--- src/rtl/minimig_autoconfig_chain.sv ---
// Zorro autoconfig daisy chain: presents each enabled slot's config ROM in turn
// and records the base address (or shut-up) that software writes back.
module minimig_autoconfig_chain #(
  parameter int          NUM_BOARDS   = 4,
  parameter logic [15:0] MANUFACTURER = 16'h07DB,
  parameter logic [7:0]  PRODUCT_BASE = 8'h01
) (
  input  logic                    clk,
  input  logic                    reset,
  input  logic                    clk7_en,
  input  logic [7:0]              address_in,
  input  logic [15:0]             data_in,
  input  logic                    rd,
  input  logic                    hwr,
  input  logic                    lwr,
  input  logic                    sel,
  input  logic [NUM_BOARDS-1:0]   board_enable,
  input  logic [NUM_BOARDS-1:0]   board_zorro3,
  input  logic [4*NUM_BOARDS-1:0] board_size,
  output logic [15:0]             data_out,
  output logic [NUM_BOARDS-1:0]   board_configured,
  output logic [NUM_BOARDS-1:0]   board_shutup,
  output logic [8*NUM_BOARDS-1:0] board_base,
  output logic                    autoconfig_done
);

  localparam int IW = $clog2(NUM_BOARDS + 1);
  localparam logic [IW-1:0] LAST = IW'(NUM_BOARDS);

  typedef enum logic [1:0] {INIT, SCAN, PRESENT, DONE} state_t;

  state_t            state, state_next;
  logic [IW-1:0]     index, index_next;
  logic [NUM_BOARDS-1:0] enabled;
  logic              cur_enabled;
  logic              cur_zorro3;
  logic [3:0]        cur_size;
  logic [7:0]        product;
  logic [3:0]        nibble;
  logic [7:0]        config_offset;
  logic              bus_write;
  logic              config_write;
  logic              shutup_write;
  logic              unused_inputs;

  // Reads are answered combinationally; the low data byte and rd carry no meaning here.
  assign unused_inputs = ^{rd, data_in[7:0]};

  always_comb begin
    cur_enabled = 1'b0;
    cur_zorro3  = 1'b0;
    cur_size    = 4'h0;
    for (int i = 0; i < NUM_BOARDS; i++) begin
      if (index == IW'(i)) begin
        cur_enabled = enabled[i];
        cur_zorro3  = board_zorro3[i];
        cur_size    = board_size[4*i +: 4];
      end
    end
  end

  assign product       = PRODUCT_BASE + 8'(index);
  assign config_offset = cur_zorro3 ? 8'h22 : 8'h24;
  assign bus_write     = clk7_en & sel & (hwr | lwr);

  // address_in is a word address, so byte offset N appears here as N/2.
  always_comb begin
    nibble = 4'hF;
    case (address_in)
      8'h00:   nibble = cur_zorro3 ? 4'h8 : 4'hC;
      8'h01:   nibble = cur_size;
      8'h02:   nibble = ~product[7:4];
      8'h03:   nibble = ~product[3:0];
      8'h08:   nibble = ~MANUFACTURER[15:12];
      8'h09:   nibble = ~MANUFACTURER[11:8];
      8'h0A:   nibble = ~MANUFACTURER[7:4];
      8'h0B:   nibble = ~MANUFACTURER[3:0];
      default: nibble = 4'hF;
    endcase
  end

  assign data_out        = (state == PRESENT && sel) ? {nibble, 12'hFFF} : 16'h0000;
  assign autoconfig_done = (state == DONE);

  always_ff @(posedge clk) begin
    if (reset) begin
      state <= INIT;
      index <= '0;
    end else begin
      state <= state_next;
      index <= index_next;
    end
  end

  always_comb begin
    state_next   = state;
    index_next   = index;
    config_write = 1'b0;
    shutup_write = 1'b0;
    case (state)
      INIT: begin
        index_next = '0;
        state_next = SCAN;
      end
      SCAN: begin
        if (index == LAST)
          state_next = DONE;
        else if (cur_enabled)
          state_next = PRESENT;
        else
          index_next = index + 1'b1;
      end
      PRESENT: begin
        if (bus_write && address_in == config_offset)
          config_write = 1'b1;
        else if (bus_write && address_in == 8'h26)
          shutup_write = 1'b1;
        if (config_write || shutup_write) begin
          index_next = index + 1'b1;
          state_next = SCAN;
        end
      end
      DONE:    state_next = DONE;
      default: state_next = INIT;
    endcase
  end

  // Presence flags are frozen at INIT so hot changes cannot disturb a running chain.
  always_ff @(posedge clk) begin
    if (reset) begin
      enabled          <= '0;
      board_configured <= '0;
      board_shutup     <= '0;
      board_base       <= '0;
    end else begin
      if (state == INIT)
        enabled <= board_enable;
      for (int i = 0; i < NUM_BOARDS; i++) begin
        if (index == IW'(i)) begin
          if (config_write) begin
            board_base[8*i +: 8] <= data_in[15:8];
            board_configured[i]  <= 1'b1;
          end
          if (shutup_write)
            board_shutup[i] <= 1'b1;
        end
      end
    end
  end

endmodule

--- config.mk ---
export PLATFORM = ihp-sg13g2
export DESIGN_NAME = minimig_autoconfig_chain
export DESIGN_NICKNAME = d
export VERILOG_FILES = /design/src/rtl/minimig_autoconfig_chain.sv
export SDC_FILE = /design/constraint.sdc
export NUM_CORES = 1
export LEC_CHECK = 0
export BUFFER_PORTS_ARGS = -buffer_cell sg13g2_buf_2
export CAP_MARGIN = 10
export CORE_MARGIN = 17
export CORE_UTILIZATION = 30
export CTS_BUF_LIST = sg13g2_buf_16
export DETAILED_ROUTE_END_ITERATION = 8
export SLEW_MARGIN = 10
export SYNTH_ARGS = -nofsm -noshare
export SYNTH_HDL_FRONTEND = slang
export SYNTH_SLANG_ARGS = --single-unit
--- constraint.sdc ---
create_clock -name clk -period 1.6 [get_ports clk]
set_clock_uncertainty 0.2 [all_clocks]
set_input_delay 0.16 -clock clk [delete_from_list [all_inputs] [get_ports clk]]
set_output_delay 0.16 -clock clk [all_outputs]
set_load 0.01 [all_outputs]
==> flow_metrics.py, run 1 <==
metrics = {
    "sta": {
        "setup_viol": 0,
        "hold_viol_final": 0,
        "min_period_ps": 1590,
        "tightestPinTransition_ps": 304,
        "timing.fmax_mhz": 630,
        "layout_setup_ws_ps": 12.7,
        "rsz0062_at_grt": "true",
        "min_period_over_period": 0.992,
        "drv_fanout": 0,
        "slew_violations": 0,
        "slew-limit-headroom": 0.879,
    },
    "synth": {
        "synth-simple-area-share": 0.247,
        "synth_cells": 305,
        "synthXorXnorAreaFrac": 0.00298,
        "synthMuxAreaShare": 0.0545,
        "ys_warn_count": 1,
        "ys_ff_latch": 49,
        "syn_area_per_cell_um2": 15.9,
        "synth_compound_area_frac": 0.132,
        "ys_seq_area_frac": 0.493,
        "syn_area_um2": 4860,
        "ys_types": 30,
        "synth_comb_area_leader": "simple AND/OR/NAND/NOR gates",
        "synthFlopType": "dfrbpq_1",
    },
    "route": {
        "drt_iter0_drc": 96,
        "finalWirelength_um": 11900,
        "dr.pass1.iters": 4,
        "route.antenna.remaining_nets": 0,
        "wl_per_cell_um": 23.4,
        "vias": 2550,
        "drc_errors": 0,
        "viasPerCell": 5.04,
    },
    "worst_setup_path": {
        "critPathCaptureType": "flop",
        "r2r_start": "index[1]$_SDFFE_PP0P_",
        "crit_type": "reg -> reg",
        "startpoint": "index[1]$_SDFFE_PP0P_",
        "rr_worst_depth": 8,
        "worstPathRequired_ps": 1430,
        "crit_fanout": 8,
        "arrival_ps": 1420,
        "startpoint_type": "flop",
    },
    "clock_tree": {
        "clock-sinks": 49,
        "htreeDepth": 3,
        "clkTransAtPathRegs_ps": 20,
        "insertion_delay_ps": 160,
        "clock_path_buffers": 2,
        "cts_made_buffers": 9,
        "cts_tree": "done",
        "cts_root_buf": "buf_16",
    },
    "power": {
        "internal-power_uw": 2870,
        "clockPowerShare": 0.340,
        "switchingPower_uw": 706,
        "power_leakage_uw": 0.579,
        "p_comb_frac": 0.171,
        "swShare": 0.197,
        "seqPwrFrac": 0.489,
        "peakVddDrop_uv": 10500,
        "power_density_nw_per_um2": 488,
        "total_power_uw": 3570,
    },
    "final_layout": {
        "n_antenna_cell": 0,
        "layout-drive-gt1-share": 0.340,
        "num-nets-final": 556,
        "finalNonFillerCells": 506,
        "final_area_um2": 7320,
        "area_delta_synth_final_pct": 50.6,
        "post-route-util": 0.463,
    },
    "place": {
        "dp.cells": 468,
        "place_ws_ps": -32.8,
        "dpl.hpwl_um": 9260,
        "post_dp_cell_area_um2": 6310,
        "globalplace.congestion": 0.512,
        "port_buffers": 102,
    },
    "floorplan": {
        "nWellTaps": 0,
        "fp.dieH_um": 161,
        "core_um2": 15800,
        "ioPinCount": 112,
        "dieArea_um2": 26000,
        "die_x_um": 161,
        "initial_core_util": 0.308,
        "std_cell_rows": 33,
    },
    "hold_path": {
        "hold_depth": 3,
        "hold_start": "reset",
        "hold_path.class": "in -> reg",
    },
    "global_route": {
        "grt_max_degree": 9,
        "grt_pass1_vias": 2683,
        "grt_pass1_wl_um": 17900,
        "overflow": 0,
        "antenna_found_initial": 0,
        "grtUsageTotal": 0.0604,
    },
    "flow_run": {
        "max_cap_violations": 0,
    },
    "status": {
        "status": "complete, no violations",
    },
}
## per-stage QoR
stage                     setup TNS [ps]  hold WS [ps]
after global placement                 0          79.6
after detailed placement            -168          84.8
after floorplan                     -238          65.8
final                                  0          80.0
after global routing               -1290          99.5
after CTS                              0          52.2
## metal layers
layer	wire length [um]	track usage
Metal4	117	0.000872
Metal5	0	0
Metal2	6630	0.152
Metal3	5100	0.0949
## power by group through the flow
stage	Combinational, uW	Sequential, uW	Clock [uW]
floorplan	398	1750	0
global placement	536	1760	0
detailed placement	546	1760	0
CTS	577	1740	1240
global route	670	1750	1280
finish	611	1750	1210
## cell usage in the layout (no fill, tap or decap), drive strengths merged
| cell type | count |
|---|---|
| buf | 163 |
| a21oi | 50 |
| tiehi | 49 |
| dfrbpq | 49 |
| nand2 | 45 |
| nand2b | 40 |
| nor2 | 27 |
| inv | 15 |
| dlygate4sd3 | 12 |
| nor3 | 8 |
| o21ai | 7 |
| mux2 | 6 |
| nand3 | 5 |
| mux4 | 4 |
| or2 | 4 |
| a21o | 4 |
| nor4 | 4 |
| a22oi | 3 |
| a221oi | 3 |
| and3 | 2 |
| nor2b | 2 |
| and2 | 1 |
| nand3b | 1 |
| and4 | 1 |
| xnor2 | 1 |
## cells by family (layout without fill, tap and decap cells)
family                    Yosys count  in the layout
muxes                              10             10
buffers and inverters              37            190
AOI/OAI and AO/OA                  67             67
xor gates and xnor gates            1              1
and+or+nand+nor                   140            140
other                               1             49
DFF                                49             49
## flip-flops by register name, summed over array words and instances, names as in the netlist
register,flops
enabled,4
board_shutup,4
state,2
board_configured,4
index,3
board_base,32
## critical path, cell delays in order (launching register included)
cell and delay (ps):
dfrbpq_2 200, mux2_2 190, a22oi_1 110, mux2_2 250
nor4_2 140, buf_8 130, buf_16 80, nand2_1 60
a21oi_1 80
## path summary, 6_finish.rpt
kind | end | slack [ps]
setup reg to reg | board_base[4]$_SDFFE_PP0P_ | 10
hold reg to reg | board_shutup[3]$_SDFFE_PP0P_ | 90
hold / removal | board_base[11]$_SDFFE_PP0P_ | 80
setup / recovery | board_base[4]$_SDFFE_PP0P_ | 10
## area by class of cell
class / count / area (um2)
fill: 953 / 8480
sequential: 49 / 2400
multi-input combinational: 218 / 2260
timing repair buffer: 166 / 1810
clock buffer: 9 / 408
tie: 49 / 356
inverter: 8 / 43.5
clock inverter: 7 / 38.1
## synthesized netlist by cell type, types with 5 or more instances
cell | number | share of area
dfrbpq_1 | 49 | 0.49
nand2_1 | 45 | 0.067
nor3_1 | 7 | 0.013
inv_1 | 8 | 0.0090
nand3_1 | 5 | 0.0093
buf_1 | 22 | 0.033
a21oi_1 | 50 | 0.093
o21ai_1 | 7 | 0.013
nor2_1 | 27 | 0.040
nand2b_1 | 40 | 0.075
## what timing repair did
item,4_1_cts,5_1_grt
setup endpoints to repair,13,43
endpoints found under the hold margin,22,0
pin swaps,4,22
setup buffers,4,6
resized for setup,7,46
hold buffers,12,0
Note: power is estimated with default switching activity, not from simulation.
==> run 2: changes to the inputs <==
Settings changed: PLACE_DENSITY set to 0.51.
==> flow_metrics.py, run 2 (same netlist as run 1, synthesis figures left out) <==
metrics = {
    "status": {
        "status": "complete, no violations",
    },
    "clock_tree": {
        "htreeDepth": 3,
        "insertion_delay_ps": 160,
        "clkTransAtPathRegs_ps": 20,
        "clock_path_buffers": 2,
        "cts_root_buf": "buf_16",
        "clock-sinks": 49,
        "cts_tree": "done",
        "cts_made_buffers": 9,
    },
    "route": {
        "viasPerCell": 4.98,
        "wl_per_cell_um": 22.4,
        "dr.pass1.iters": 4,
        "vias": 2507,
        "finalWirelength_um": 11300,
        "drt_iter0_drc": 102,
        "drc_errors": 0,
        "route.antenna.remaining_nets": 0,
    },
    "sta": {
        "drv_fanout": 0,
        "slew-limit-headroom": 0.894,
        "layout_setup_ws_ps": 26.5,
        "tightestPinTransition_ps": 266,
        "timing.fmax_mhz": 636,
        "slew_violations": 0,
        "rsz0062_at_grt": "true",
        "setup_viol": 0,
        "min_period_over_period": 0.983,
        "min_period_ps": 1570,
        "hold_slack_ps": 15.4,
        "hold_viol_final": 0,
    },
    "place": {
        "dpl.hpwl_um": 9010,
        "place_ws_ps": -58.9,
        "port_buffers": 102,
        "globalplace.congestion": 0.498,
        "post_dp_cell_area_um2": 6340,
    },
    "final_layout": {
        "largest_register": "board_base",
        "final_area_um2": 7300,
        "num-nets-final": 553,
        "n_fill_cell": 985,
        "area_delta_synth_final_pct": 50.0,
        "n_antenna_cell": 0,
        "layout-drive-gt1-share": 0.340,
        "layout_commonest_cell": "buf_2",
        "largest_reg_flops": 32,
        "layout_common_cells": "107 x buf_2, 49 x tiehi, 48 x dfrbpq_1, 40 x nand2b_1, 37 x a21oi_1",
    },
    "worst_setup_path": {
        "r2r_slack_ps": 30,
        "crit_fanout": 8,
        "worstPathRequired_ps": 1440,
        "r2r_start": "index[1]$_SDFFE_PP0P_",
        "worst_r2r_endpoint": "board_base[5]$_SDFFE_PP0P_",
        "critPathCaptureType": "flop",
        "rr_worst_depth": 8,
        "crit_type": "reg -> reg",
        "arrival_ps": 1410,
        "startpoint_type": "flop",
    },
    "floorplan": {
        "dieArea_um2": 26000,
        "std_cell_rows": 33,
        "nWellTaps": 0,
        "ioPinCount": 112,
        "fp.dieH_um": 161,
        "core_um2": 15800,
        "initial_core_util": 0.308,
        "die_x_um": 161,
    },
    "global_route": {
        "overflow": 0,
        "grt_pass1_wl_um": 17200,
        "grt_max_degree": 9,
        "antenna_found_initial": 0,
        "grt_pass1_vias": 2625,
        "grtUsageTotal": 0.0581,
    },
    "hold_path": {
        "hold_depth": 3,
        "hold_start": "data_in[9]",
        "hold_end": "board_base[9]$_SDFFE_PP0P_",
        "hold_path.class": "in -> reg",
    },
    "power": {
        "peakVddDrop_uv": 6970,
        "power_leakage_uw": 0.574,
        "power_density_nw_per_um2": 492,
    },
    "flow_run": {
        "max_cap_violations": 0,
    },
}
==> run 2: cell count changes in the layout (fill, tap and decap cells not counted), moves of 2 or more <==
cell and change:
buf_16 +2, dlygate4sd3_1 -4, nor2_2 +2, buf_8 -3, buf_1 +2, nor2_1 -2
==> run 2: final cells by class <==
| type | instances | area, um2 | area share |
|---|---|---|---|
| Clock buffer | 9 | 408 | 0.0559 |
| Timing Repair Buffer | 163 | 1790 | 0.245 |
| Clock inverter | 7 | 38.1 | 0.00522 |
| Inverter | 8 | 43.5 | 0.00597 |
| Multi-Input combinational cell | 218 | 2260 | 0.310 |
| Tie cell | 49 | 356 | 0.0487 |
| Sequential cell | 49 | 2400 | 0.329 |
==> run 2: power by group <==
part | switching, uW | internal, uW
clock network | 390 | 831
registers | 20.5 | 1720
logic | 300 | 320
==> run 2: worst max-delay path: stages, from the launching register on <==
cell and delay, ps:
dfrbpq_2 200, mux2_2 190, a22oi_1 120, mux2_2 250, nor4_2 140, buf_8 130
buf_2 80, nand2_1 70, a21oi_2 70
==> run 2: routing by layer <==
layer | vias up | track usage | routed length [um]
Metal4 | 0 | 0 | 61
Metal2 | 1087 | 0.149 | 6370
Metal1 | 1406 | - | -
Metal5 | - | 0 | 0
Metal3 | 14 | 0.0900 | 4820
==> run 2: metrics by stage <==
step                      setup TNS, ps  utilization  std cells  total power (uW)
after global routing              -1290        0.462        503              3740
after detailed placement           -216        0.401        473              2320
final                                 0        0.462        503              3590
after CTS                             0        0.439        500              3590
after global placement            -34.0        0.401        473              2320
after floorplan                    -238            -        353              2150
==> run 2: worst max path at each step <==
stage	to	slack, ps	start	cells past startpoint
3_3_place_gp	board_base[6]$_SDFFE_PP0P_	-8	address_in[6]	10
3_5_place_dp	index[0]$_SDFFE_PP0P_	-60	index[1]$_SDFFE_PP0P_	8
6_report	board_base[5]$_SDFFE_PP0P_	30	index[1]$_SDFFE_PP0P_	8
4_1_cts	board_base[30]$_SDFFE_PP0P_	6	index[1]$_SDFFE_PP0P_	8
2_1_floorplan	board_base[30]$_SDFFE_PP0P_	-20	index[1]$_SDFFE_PP0P_	8
5_1_grt	board_base[5]$_SDFFE_PP0P_	-70	index[1]$_SDFFE_PP0P_	8
==> run 2: repair_timing <==
action / 4_1_cts / 5_1_grt
hold buffers: 8 / 0
pin swaps: 3 / 17
resized for setup: 4 / 51
setup buffers: 3 / 3
endpoints found under the hold margin: 15 / 0
setup endpoints to repair: 23 / 40
==> run 3: changes to the inputs <==
Settings changed: ABC_AREA set to 1, CTS_CLUSTER_DIAMETER set to 50, HOLD_SLACK_MARGIN set to 0.12, PLACE_DENSITY 0.51 to 0.5.
==> flow_metrics.py, run 3 <==
metrics = {
    "status": {
        "status": "complete, no violations",
    },
    "hold_path": {
        "hold_path.class": "reg -> reg",
        "hold_depth": 2,
        "hold_start": "board_base[7]$_SDFFE_PP0P_",
    },
    "synth": {
        "synth_compound_area_frac": 0.130,
        "synth_cells": 375,
        "synth-simple-area-share": 0.292,
        "ys_ff_latch": 49,
        "synthXorXnorAreaFrac": 0.00572,
        "synth_top_cell_by_area": "dfrbpq_1",
        "netlist_top_cells_count": "61 x nand2_1, 58 x nor2_1, 52 x a21oi_1",
        "ys_warn_count": 1,
        "ys_seq_area_frac": 0.473,
        "synthMuxAreaShare": 0,
        "synth_top_area_share": 0.473,
        "synthFlopType": "dfrbpq_1",
        "yosysMostFrequentCell": "nand2_1",
        "syn_area_per_cell_um2": 13.5,
        "synth_comb_area_leader": "simple AND/OR/NAND/NOR gates",
        "syn_area_um2": 5080,
        "synth_area_leaders": "dfrbpq_1 47%, a21oi_1 9.3%, nand2_1 8.7%, nor2_1 8.3%, nand3_1 7.5%",
        "ys_types": 26,
    },
    "sta": {
        "rsz0062_at_grt": "true",
        "min_period_ps": 1580,
        "timing.fmax_mhz": 634,
        "min_period_over_period": 0.986,
        "layout_setup_ws_ps": 22.6,
        "slew-limit-headroom": 0.871,
        "tightestPinTransition_ps": 325,
        "hold_viol_final": 0,
        "slew_violations": 0,
        "fin_tns_setup_ps": 0,
        "hold_slack_ps": 111,
        "drv_fanout": 0,
        "setup_viol": 0,
    },
    "worst_setup_path": {
        "critPathSlowestCell": "dfrbpq_2",
        "rr_worst_depth": 14,
        "path_delay_family": "simple AND/OR/NAND/NOR gates",
        "arrival_ps": 1430,
        "setup.worst_path.end": "board_base[23]$_SDFFE_PP0P_",
        "worst_r2r_endpoint": "board_base[23]$_SDFFE_PP0P_",
        "r2r_start": "index[1]$_SDFFE_PP0P_",
        "worstPathCellList": "inv_4 -> nor2_2 -> nand2_2 -> nor2b_2 -> nor2_2 -> nand3_1 -> nand2_1 -> nor3_2 -> buf_2 -> buf_8 -> buf_8 -> nand3_1 -> nand2_1 -> nor2_1",
        "r2r_slack_ps": 20,
        "worstPathRequired_ps": 1450,
        "startpoint": "index[1]$_SDFFE_PP0P_",
        "max_stage_delay_ps": 210,
        "crit_fanout": 6,
        "startpoint_type": "flop",
        "critPathCaptureType": "flop",
        "path_buf_inv": 4,
        "crit_cells": 14,
        "crit_type": "reg -> reg",
    },
    "final_layout": {
        "layout-drive-gt1-share": 0.270,
        "largest_reg_flops": 32,
        "largest_register": "board_base",
        "regArea_um2": 2410,
        "finalNonFillerCells": 614,
        "layout_common_cells": "108 x buf_2, 53 x nand2_1, 50 x a21oi_1, 49 x tiehi, 48 x nor2_1",
        "n_antenna_cell": 0,
        "area_delta_synth_final_pct": 61.1,
        "n_fill_cell": 1013,
        "layout_commonest_cell": "buf_2",
        "num-nets-final": 664,
        "multi_input_area_um2": 2290,
    },
    "floorplan": {
        "fp.dieH_um": 164,
        "dieArea_um2": 26900,
        "nWellTaps": 0,
        "die_x_um": 164,
        "std_cell_rows": 33,
        "initial_core_util": 0.314,
        "core_um2": 16200,
        "ioPinCount": 112,
    },
    "route": {
        "route.antenna.remaining_nets": 0,
        "viasPerCell": 5.00,
        "finalWirelength_um": 13300,
        "drc_errors": 0,
        "wl_per_cell_um": 21.6,
        "vias": 3071,
        "dr.pass1.iters": 4,
        "drt_iter0_drc": 132,
    },
    "power": {
        "peakVddDrop_uv": 4690,
        "power_leakage_uw": 0.547,
        "power_density_nw_per_um2": 475,
        "total_power_uw": 3880,
    },
    "global_route": {
        "grtUsageTotal": 0.0670,
        "antenna_found_initial": 0,
        "grt_max_degree": 9,
        "grt_pass1_wl_um": 20500,
        "grt_pass1_vias": 3218,
        "overflow": 0,
    },
    "place": {
        "port_buffers": 102,
        "place_ws_ps": -152,
        "dpl.hpwl_um": 10100,
        "globalplace.congestion": 0.484,
        "dp.cells": 540,
    },
    "clock_tree": {
        "cts_root_buf": "buf_16",
        "cts_tree": "done",
        "cts_made_buffers": 9,
        "clock-sinks": 49,
        "clkTransAtPathRegs_ps": 30,
        "insertion_delay_ps": 160,
        "htreeDepth": 3,
        "clock_path_buffers": 2,
    },
    "flow_run": {
        "max_cap_violations": 0,
    },
}
[run 3: cell count changes in the layout (fill, tap and decap cells not counted), moves of 23 or more]
cell	before	now
nand2_1	29	53
nand2b_1	40	3
dlygate4sd3_1	8	44
nor2_1	25	48
inv_1	15	41
nand3_1	5	42
[run 3: tightest hold or removal path, stage by stage (launching register included)]
cell	delay, ps
dfrbpq_1	190
a21oi_1	60
nor2_1	40
[run 3: repair_timing]
action | in CTS | in global routing
endpoints found under the setup margin | 8 | 50
hold buffers | 44 | 0
setup buffers | 3 | 11
pin swaps | 1 | 15
resized for setup | 9 | 59
endpoints found under the hold margin | 44 | 0
[run 3: power by group]
part | total (uW) | internal (uW) | switching (uW)
combinational | 826 | 316 | 510
sequential | 1840 | 1780 | 55.5
clock | 1220 | 831 | 389
total | 3880 | 2930 | 955
[run 3: layout make-up]
| type | count | area share |
|---|---|---|
| multi-input cells | 257 | 0.280 |
| clock buffers | 9 | 0.0499 |
| repair buffers | 207 | 0.303 |
| inverters | 36 | 0.0248 |
| tie cells | 49 | 0.0435 |
| flip-flops and latches | 49 | 0.294 |
| clock inverters | 7 | 0.00466 |
[run 3: worst min-delay path by stage]
stage	end	slack, ps
final	board_base[7]$_SDFFE_PP0P_	110
after global routing	board_base[16]$_SDFFE_PP0P_	140
after CTS	board_base[7]$_SDFFE_PP0P_	120
after detailed placement	board_configured[3]$_SDFFE_PP0P_	80
after global placement	board_configured[0]$_SDFFE_PP0P_	70
after floorplan	enabled[0]$_SDFFE_PP0P_	60
[run 3: metal layers]
metal   track usage  routed length [um]  vias to the layer above
Metal5            0                   0                        -
Metal4     0.000509                 273                        0
Metal3        0.101                5450                       44
Metal2        0.175                7540                     1346
Metal1            -                   -                     1681
[run 3: metrics by stage]
stage | area (um2) | util
after floorplan | 5430 | -
after global placement | 6440 | 0.398
after detailed placement | 6450 | 0.399
after CTS | 7670 | 0.475
after global routing | 8180 | 0.506
final | 8180 | 0.506
[run 3: cells by family (layout without fill, tap and decap cells)]
kind of cell    Yosys count  in the layout
flops                    49             49
other cells               1             49
xor+xnor                  2              2
simple gates            185            185
buf+inv                  68            259
compound gates           70             70
